[src/rtl/jtkunio_pkg.sv]
// rtl/jtkunio_pkg.sv - shared types and helpers for the Kunio ADPCM playback sequencer
package jtkunio_pkg;

    typedef enum logic [1:0] {
        ST_IDLE  = 2'd0,
        ST_FETCH = 2'd1,
        ST_PLAY  = 2'd2
    } state_t;

    // control register layout: {oki_s, bank_ce[2:0], msb[1:0]}
    localparam int CTRL_OKI  = 5;
    localparam int CTRL_BANK = 2;
    localparam int CTRL_MSB  = 0;

    // one-hot bank enable to bank number; malformed patterns fall back to bank 0
    function automatic logic [1:0] bank_decode(input logic [2:0] ce);
        case (ce)
            3'b010:  return 2'd1;
            3'b100:  return 2'd2;
            default: return 2'd0;
        endcase
    endfunction

endpackage

[src/rtl/jtkunio_pcm_fetch.sv]
// rtl/jtkunio_pcm_fetch.sv - two-byte PCM ROM prefetch buffer with stale-ok guard
module jtkunio_pcm_fetch #(
    parameter int CNTW = 14,
    parameter int AW   = 17
) (
    input  logic              clk,
    input  logic              rstn,
    input  logic              clear,
    input  logic              abort,
    input  logic              enable,
    input  logic              consume,
    input  logic [AW-CNTW:0]  base,
    input  logic [7:0]        pcm_data,
    input  logic              pcm_ok,
    output logic [AW-1:0]     pcm_addr,
    output logic              pcm_cs,
    output logic [7:0]        cur,
    output logic              cur_valid
);
    localparam int FW = CNTW - 1;

    logic [FW-1:0] fcnt;
    logic [7:0]    nxt;
    logic          nxt_valid;
    logic          fresh;       // first cycle on a new address: ok may belong to the old one
    logic          last_done;   // the final byte of the sample has been loaded

    logic          load;
    logic [7:0]    cur_n;
    logic [7:0]    nxt_n;
    logic          cur_v_n;
    logic          nxt_v_n;
    logic          done_n;
    logic [FW-1:0] fcnt_n;
    logic          need;

    assign load = pcm_cs && pcm_ok && !fresh;

    // buffer update: shift on consume, then drop a loaded byte into the first empty slot
    always_comb begin
        cur_n   = cur;
        cur_v_n = cur_valid;
        nxt_n   = nxt;
        nxt_v_n = nxt_valid;
        fcnt_n  = fcnt;
        done_n  = last_done;
        need    = 1'b0;
        if (consume) begin
            cur_n   = nxt;
            cur_v_n = nxt_valid;
            nxt_v_n = 1'b0;
        end
        if (load) begin
            if (!cur_v_n) begin
                cur_n   = pcm_data;
                cur_v_n = 1'b1;
            end else begin
                nxt_n   = pcm_data;
                nxt_v_n = 1'b1;
            end
            if (fcnt == '1) done_n = 1'b1;
            else            fcnt_n = fcnt + 1'b1;
        end
        need = !done_n && !nxt_v_n;
    end

    // request sequencing: hold pcm_cs until accepted, reissue only while a slot is free
    always_ff @(posedge clk or negedge rstn) begin
        if (!rstn) begin
            fcnt      <= '0;
            cur       <= '0;
            nxt       <= '0;
            cur_valid <= 1'b0;
            nxt_valid <= 1'b0;
            last_done <= 1'b0;
            fresh     <= 1'b0;
            pcm_cs    <= 1'b0;
            pcm_addr  <= '0;
        end else if (clear) begin
            fcnt      <= '0;
            cur       <= '0;
            nxt       <= '0;
            cur_valid <= 1'b0;
            nxt_valid <= 1'b0;
            last_done <= 1'b0;
            fresh     <= 1'b1;
            pcm_cs    <= 1'b1;
            pcm_addr  <= {base, {FW{1'b0}}};
        end else if (abort || !enable) begin
            pcm_cs    <= 1'b0;
            fresh     <= 1'b0;
        end else begin
            cur       <= cur_n;
            cur_valid <= cur_v_n;
            nxt       <= nxt_n;
            nxt_valid <= nxt_v_n;
            fcnt      <= fcnt_n;
            last_done <= done_n;
            fresh     <= 1'b0;
            if (!pcm_cs || load) begin
                pcm_cs <= need;
                if (need) begin
                    pcm_addr <= {base, fcnt_n};
                    fresh    <= 1'b1;
                end
            end
        end
    end

endmodule

[src/rtl/jtkunio_pcm_ctrl.sv]
// rtl/jtkunio_pcm_ctrl.sv - ADPCM playback sequencer: control register, nibble counter, NMI
module jtkunio_pcm_ctrl
    import jtkunio_pkg::*;
#(
    parameter int CNTW = 14,
    parameter int AW   = 17
) (
    input  logic          clk,
    input  logic          rstn,
    input  logic          start,
    input  logic          stop,
    input  logic          ctrl_we,
    input  logic [5:0]    ctrl_din,
    input  logic          vclk,
    output logic [AW-1:0] pcm_addr,
    output logic          pcm_cs,
    input  logic [7:0]    pcm_data,
    input  logic          pcm_ok,
    output logic [3:0]    pcm_din,
    output logic          dec_rst,
    output logic [1:0]    dec_sel,
    output logic          nmi_n,
    output logic          underrun
);
    state_t            state;
    logic [5:0]        ctrl;
    logic [CNTW-1:0]   cnt;
    logic [7:0]        cur;
    logic              cur_valid;
    logic [AW-CNTW:0]  base;
    logic              play_vclk;
    logic              consume;
    logic              terminal;

    assign base      = {bank_decode(ctrl[CTRL_BANK+:3]), ctrl[CTRL_MSB+:2]};
    assign dec_sel   = {ctrl[CTRL_OKI], 1'b0};
    assign play_vclk = (state == ST_PLAY) && vclk && cur_valid && !start && !stop;
    assign consume   = play_vclk && cnt[0];
    assign terminal  = play_vclk && (cnt == '1);

    // CPU-visible control register, writable in any state
    always_ff @(posedge clk or negedge rstn) begin
        if (!rstn)        ctrl <= '0;
        else if (ctrl_we) ctrl <= ctrl_din;
    end

    jtkunio_pcm_fetch #(
        .CNTW (CNTW),
        .AW   (AW)
    ) u_fetch (
        .clk       (clk),
        .rstn      (rstn),
        .clear     (start),
        .abort     (stop || terminal),
        .enable    (state != ST_IDLE),
        .consume   (consume),
        .base      (base),
        .pcm_data  (pcm_data),
        .pcm_ok    (pcm_ok),
        .pcm_addr  (pcm_addr),
        .pcm_cs    (pcm_cs),
        .cur       (cur),
        .cur_valid (cur_valid)
    );

    // playback FSM: start beats stop, nibbles go out on vclk, last nibble raises the NMI
    always_ff @(posedge clk or negedge rstn) begin
        if (!rstn) begin
            state    <= ST_IDLE;
            cnt      <= '0;
            pcm_din  <= '0;
            dec_rst  <= 1'b1;
            nmi_n    <= 1'b1;
            underrun <= 1'b0;
        end else if (start) begin
            state    <= ST_FETCH;
            cnt      <= '0;
            underrun <= 1'b0;
            nmi_n    <= 1'b1;
            dec_rst  <= 1'b0;
        end else if (stop) begin
            state    <= ST_IDLE;
            nmi_n    <= 1'b1;
            dec_rst  <= 1'b1;
        end else begin
            case (state)
                ST_IDLE: begin
                    dec_rst <= 1'b1;
                end
                ST_FETCH: begin
                    if (cur_valid) state <= ST_PLAY;
                end
                ST_PLAY: begin
                    if (vclk) begin
                        if (cur_valid) begin
                            pcm_din <= cnt[0] ? cur[7:4] : cur[3:0];
                            cnt     <= cnt + 1'b1;
                            if (cnt == '1) begin
                                nmi_n   <= 1'b0;
                                dec_rst <= 1'b1;
                                state   <= ST_IDLE;
                            end
                        end else begin
                            underrun <= 1'b1;
                        end
                    end
                end
                default: state <= ST_IDLE;
            endcase
        end
    end

endmodule

[config.mk]
export PLATFORM = ihp-sg13g2
export DESIGN_NAME = jtkunio_pcm_ctrl
export DESIGN_NICKNAME = d
export VERILOG_FILES = /design/src/rtl/jtkunio_pkg.sv /design/src/rtl/jtkunio_pcm_fetch.sv /design/src/rtl/jtkunio_pcm_ctrl.sv
export SDC_FILE = /design/constraint.sdc
export NUM_CORES = 1
export LEC_CHECK = 0
export ABC_AREA = 1
export BUFFER_PORTS_ARGS = -buffer_cell sg13g2_buf_2
export CORE_ASPECT_RATIO = 2
export CORE_MARGIN = 20
export CORE_UTILIZATION = 50
export CTS_CLUSTER_SIZE = 4
export DETAILED_ROUTE_END_ITERATION = 10
export PLACE_DENSITY = 0.79
export SLEW_MARGIN = 10
export SYNTH_ARGS = -nofsm -noshare
export SYNTH_HDL_FRONTEND = slang
export SYNTH_HIERARCHICAL = 1
export SYNTH_SLANG_ARGS = --single-unit
[constraint.sdc]
create_clock -name clk -period 3.1 [get_ports clk]
set_clock_uncertainty 0.15 [all_clocks]
set_input_delay 0.62 -clock clk [delete_from_list [all_inputs] [get_ports clk]]
set_output_delay 0.62 -clock clk [all_outputs]
set_load 0.02 [all_outputs]
==> qor.txt, run 1 <==
Core Footprint - 0.01413 mm^2
Mux cell area share after synthesis - 1.250%
Syn Nets - 513
Worst EP arrival - 2.66 ns
PwrDens - 311.8 mW/mm^2
Period utilization - 85.57%
Synth area leader - dfrbpq_1
Via count - 3531
Row count - 44
Failing checks - max-fanout violations
Top cells by count, synth - nand2_1, inv_1, dfrbpq_1
Area share of the largest cell type after synthesis - 54.00%
Cts hold-fix bufs - 0
Status - finished with violations
Clock latency on the worst-skew pair - 0.30 ns
Die height - 210.4 um
Final Wtd Congestion - 0.5125
Setup violations, final - 0
Detailed Place HPWL - 10420 um
Yosys cell types - 28
CTS Buffer Depth - 2
All-layer global routing usage - 7.465%
Area after DPL - 0.007767 mm^2
Metal4 Track Usage GR - 0%
Final TNS setup - 0 ns
DP Worst Slack - 0.2768 ns
CTS sink count - 80
Simple-gate area share of the yosys netlist - 21.88%
Metal2 usage in global routing - 22.72%
Seq/Total Area, Yosys - 54.00%
CTS clk-pin slew, worst paths - 0.03 ns
GR peak layer - Metal2
DRT iter0 DRCs - 255
Worst IR Drop VDD - 2.733 mV
Leak - 0.4043 uW
Vias per inst - 6.173
Setup CP Type - primary input to register
Cell count after synthesis - 492
Largest net degree at the start of global routing - 17
Initial antenna violation count - 0
Global-route wire length before repair - 21710 um
Register bit total from synthesis - 80
Antenna cells - 0
Fin crit period - 2.653 ns
Area Growth Syn to Fin - 17.35%
Worst Setup Start Kind - primary input
Final nets - 595
# Taps - 0
CTS tree - done
Synth Cell Area - 0.007258 mm^2
CTS buffer count - 17
Max Clk Rate - 0.3770 GHz
Hold WC Path Type - register to register
Req. time, crit path - 3.11 ns
Port Buffers - 46
Fraction of the mapped netlist area in compound gates - 13.45%
Starting density of the core - 51.36%
Max-fanout violation count - 1
Critical path fanouts, max - 8
Non-filler cells, final - 572
Final instance area - 0.008517 mm^2
IO Pins - 48
Fin. max-slew vios - 0
Worst-margin pin slew - 0.3379 ns
Vias in the first global route - 3345
Layout fillers - 736
Final wirelength - 13470 um
Endpoints failing hold - 0
Max-cap violations - 0
Most used flip-flop cell after synthesis - dfrbpq_1
Post-DRT Antenna Nets - 0
Final worst setup slack - 0.4474 ns
DP Cell Count - 555
Slew headroom - 86.52%
Share of layout cells above drive strength 1 - 14.34%
Root Driver - buf_8
Top cells by area, synth - dfrbpq_1, nand2_1, o21ai_1
RSZ-0062 raised after global routing - no
Syn_area_per_cell - 14.75 um^2
Top-count cell post-synth - nand2_1
Drt wl/cell - 23.55 um
Residual DRC - 0
Setup bufs post-CTS - 0
Drt pass-1 iters - 4
Post-synthesis xor/xnor area fraction - 0.6000%
Aggregate global routing overflow - 0
Routing usage on Metal3 - 8.847%
Main combinational cell family by area after synthesis - simple AND/OR/NAND/NOR gates
Die area - 0.02634 mm^2
CTS H-tree lvls - 4
Fin Hold WS - 0.1323 ns
CTS resizes - 0
Worst setup EP type - register
Synth warn - 4
Die Span X - 125.2 um
## worst max-delay path, cell delays in order
cell	delay, ns
buf_2	0.05
inv_1	0.04
nor3_2	0.10
nand3_1	0.20
inv_1	0.14
nand3_1	0.21
nor3_2	0.12
nand3_1	0.09
nand2_1	0.04
nand2b_1	0.11
inv_1	0.09
nor2_1	0.28
inv_1	0.25
buf_1	0.19
o21ai_1	0.12
## worst paths after layout
kind | startpoint | end | slack, ns | cells after the start
worst max-delay path | vclk | u_fetch/cur[4]$_DFFE_PN0P_ | 0.45 | 15
worst min-delay path | dec_rst$_DFFE_PN1P_ | dec_rst$_DFFE_PN1P_ | 0.13 | 2
worst max register to register | cnt[1]$_DFFE_PN0P_ | u_fetch/cur[4]$_DFFE_PN0P_ | 0.52 | 14
worst min register to register | dec_rst$_DFFE_PN1P_ | dec_rst$_DFFE_PN1P_ | 0.13 | 2
max in group asynchronous | rstn | u_fetch/nxt[4]$_DFFE_PN0P_ | 1.61 | 4
min in group asynchronous | rstn | pcm_din[0]$_DFFE_PN0P_ | 0.53 | 2
## power breakdown
group	total (uW)	switching [uW]	internal [uW]
Combinational	118	80.0	38.3
Clock	1090	320	771
Sequential	1450	13.1	1430
## sequential cells by signal, indices dropped and copies added, names as in the netlist
name and cells:
u_fetch/pcm_addr 17, cnt 14, u_fetch/fcnt 13, u_fetch/cur 8, u_fetch/nxt 8, ctrl 6
pcm_din 4, state 2, dec_rst 1, nmi_n 1, u_fetch/cur_valid 1, u_fetch/fresh 1
u_fetch/last_done 1, u_fetch/nxt_valid 1, u_fetch/pcm_cs 1, underrun 1
## cells by family after synthesis
| group | after synthesis |
|---|---|
| AO/OA/AOI/OAI | 107 |
| flip-flops | 80 |
| multiplexers | 5 |
| buffers and inverters | 104 |
| other | 1 |
| XOR/XNOR | 3 |
| AND/OR/NAND/NOR | 192 |
## through the flow
stage	total power, uW	utilization (%)
after detailed placement	1576	54.97
final	2655	60.27
after global placement	1571	54.97
after global routing	2727	60.27
after CTS	2675	60.27
after floorplan	1522	-
## layout by cell type, fill, tap and decap left out, types with 11 or more instances in the layout
| master | n |
|---|---|
| inv_1 | 86 |
| nand3_1 | 29 |
| buf_1 | 30 |
| buf_2 | 46 |
| nor3_1 | 11 |
| nor2_1 | 29 |
| dfrbpq_1 | 80 |
| o21ai_1 | 67 |
| a21oi_1 | 37 |
| nand2_1 | 93 |
| buf_16 | 16 |
## metal layers
layer,vias to the layer above,wire length (um)
Metal1,1802,-
Metal2,1583,7934
Metal3,141,4629
Metal4,5,864
Metal5,-,40
## cell type report
cell class,count,area [um^2],area share [%]
Sequential cell,80,3919,46.02
Multi-Input combinational cell,307,2698,31.68
Clock buffer,17,749.3,8.798
Timing Repair Buffer,76,635.0,7.456
Inverter,91,508.0,5.965
Tie cell,1,7.258,0.08522
(Power assumes the default switching activity.)
==> inputs of run 2 (changes only) <==
==> constraint.sdc (replaced) <==
create_clock -name clk -period 3.1 [get_ports clk]
set_clock_uncertainty 0.15 [all_clocks]
set_input_delay 0.31 -clock clk [delete_from_list [all_inputs] [get_ports clk]]
set_output_delay 0.31 -clock clk [all_outputs]
set_load 0.02 [all_outputs]
==> run 2 against run 1 <==
The flow still finishes with violations (max-fanout violations). Setup slack worse by 0.0015 ns. Sequential cell count unchanged. Global-route usage down 0.24 points. Clock-buffer cell count unchanged. Fmax about the same. Total power down 0.22%. Critical path type is now register to register.
==> qor.txt, run 2 (same netlist as run 1, synthesis figures left out) <==
Status - finished with violations
Failing checks - max-fanout violations
Most common cell after layout, fill and taps aside - nand2_1
Endpoints failing hold - 0 (unchanged)
Period utilization - 85.62% (about the same)
Setup violations, final - 0 (unchanged)
Metal3 routed WL - 4608 um (-0.45%)
Worst Setup Start Kind - register
Final Wtd Congestion - 0.5108 (-0.33%)
Final nets - 596 (+0.17%)
Starting density of the core - 51.36% (unchanged)
Register area - 0.003919 mm^2 (unchanged)
Critical path fanouts, max - 8 (unchanged)
Share of layout cells above drive strength 1 - 14.31% (-0.025 points)
CTS Buffer Depth - 2 (unchanged)
IO Pins - 48 (unchanged)
Final wirelength - 12970 um (-3.7%)
R2R cell count - 15 (+1)
Top reg by flops - u_fetch/pcm_addr
Setup bufs post-CTS - 0 (unchanged)
DRT iter0 DRCs - 213 (-16%)
Drt wl/cell - 22.64 um (-3.9%)
Max reg flops - 17 (unchanged)
Non-filler cells, final - 573 (+0.17%)
Vias in the first global route - 3326 (-0.57%)
# Taps - 0 (unchanged)
Initial antenna violation count - 0 (unchanged)
Aggregate global routing overflow - 0 (unchanged)
Global-route wire length before repair - 21280 um (-2.0%)
Largest net degree at the start of global routing - 17 (unchanged)
Most frequent cells in the layout - nand2_1, inv_1, dfrbpq_1
Fin. max-slew vios - 0 (unchanged)
Hold WC Path Type - primary input to register
DP Cell Count - 556 (+0.18%)
Max Clk Rate - 0.3768 GHz (about the same)
Layout fillers - 756 (+2.7%)
Die Span X - 125.2 um (unchanged)
CTS buffer count - 17 (unchanged)
Max-fanout violation count - 1 (unchanged)
Max-cap violations - 0 (unchanged)
Detailed Place HPWL - 10260 um (-1.5%)
Slew headroom - 86.00% (-0.52 points)
Port Buffers - 46 (unchanged)
Area Growth Syn to Fin - 17.45% (about the same)
Biggest regs - u_fetch/pcm_addr: 17 flops, cnt: 14 flops, u_fetch/fcnt: 13 flops
Fin crit period - 2.654 ns (+0.001529 ns)
Root Driver - buf_8
Worst IR Drop VDD - 3.805 mV (+39%)
All-layer global routing usage - 7.227% (-0.24 points)
Cts hold-fix bufs - 0 (unchanged)
Worst setup EP type - register
Final TNS setup - 0 ns (unchanged)
Leak - 0.3965 uW (-1.9%)
Post-DRT Antenna Nets - 0 (unchanged)
Worst EP arrival - 2.66 ns (about the same)
CTS H-tree lvls - 4 (unchanged)
Core Footprint - 0.01413 mm^2 (unchanged)
Drt pass-1 iters - 4 (unchanged)
RSZ-0062 raised after global routing - no
Fin Hold WS - 0.03567 ns (-0.09662 ns)
CTS resizes - 0 (unchanged)
Via count - 3409 (-3.5%)
CTS clk-pin slew, worst paths - 0.03 ns (about the same)
Die area - 0.02634 mm^2 (unchanged)
Antenna cells - 0 (unchanged)
Metal2 Wirelength - 7714 um (-2.8%)
Die height - 210.4 um (unchanged)
Core Util, Final - 60.32% (about the same)
Multi-input logic area - 0.002698 mm^2 (unchanged)
Row count - 44 (unchanged)
Worst-margin pin slew - 0.3510 ns (+0.01303 ns)
Setup CP Type - register to register
CTS sink count - 80 (unchanged)
Clock latency on the worst-skew pair - 0.30 ns (about the same)
Req. time, crit path - 3.11 ns (about the same)
Hold Path Stages - 3 (+1)
Residual DRC - 0 (unchanged)
CTS tree - done
PwrDens - 310.8 mW/mm^2 (-0.30%)
Vias per inst - 5.949 (-3.6%)
Metal4 routed wirelength - 650 um (-25%)
run 2: cell types whose count changed in the layout (fill, tap and decap cells not counted):
cell	previous run	this run
buf_1	30	31
run 2: metal layers:
layer	vias to the layer above	global-route usage (%)	share of wire [%]
Metal4	0	0.6522	5.0
Metal2	1512	20.82	59
Metal3	84	8.968	36
Metal5	-	0	0
Metal1	1813	-	-
run 2: area by class of cell:
type	count	share of cell area, %
Timing Repair Buffer	77	7.535
Sequential cell	80	45.98
Tie cell	1	0.08514
Inverter	91	5.960
Multi-Input combinational cell	307	31.65
Clock buffer	17	8.791
run 2: final timing paths:
| check | slack [ns] | to | start |
|---|---|---|---|
| worst min register to register | 0.14 | u_fetch/pcm_addr[13]$_DFFE_PN0P_ | ctrl[0]$_DFFE_PN0P_ |
| worst max-delay path | 0.45 | u_fetch/cur[7]$_DFFE_PN0P_ | cnt[0]$_DFFE_PN0P_ |
| worst max register to register | 0.45 | u_fetch/cur[7]$_DFFE_PN0P_ | cnt[0]$_DFFE_PN0P_ |
| min in group asynchronous | 0.10 | cnt[6]$_DFFE_PN0P_ | rstn |
| worst min-delay path | 0.04 | ctrl[4]$_DFFE_PN0P_ | ctrl_din[4] |
| max in group asynchronous | 1.88 | u_fetch/cur_valid$_DFFE_PN0P_ | rstn |
run 2: worst max-delay path, stage by stage (launching register included):
cell	delay, ns
dfrbpq_1	0.23
nand2_2	0.08
nor3_2	0.10
nand3_1	0.20
nor3_2	0.17
nand3_1	0.17
nor3_2	0.11
nand3_1	0.09
nand2_1	0.04
nand2b_1	0.13
inv_1	0.11
nor2_1	0.30
inv_1	0.13
buf_1	0.20
buf_1	0.19
o21ai_1	0.12
run 2: metrics by stage:
step	cell area [um^2]	worst slack, ns	total power, uW
after floorplan	7258	1.064	1522
after global placement	7775	0.4543	1574
after detailed placement	7775	0.3839	1577
after CTS	8524	0.4725	2669
after global routing	8524	0.1704	2726
final	8524	0.4458	2650
run 2: report_power, final:
| part | switching (uW) | internal [uW] |
|---|---|---|
| Clock | 314 | 771 |
| Combinational | 80.7 | 38.7 |
| Sequential | 12.9 | 1430 |
| Total | 407 | 2240 |
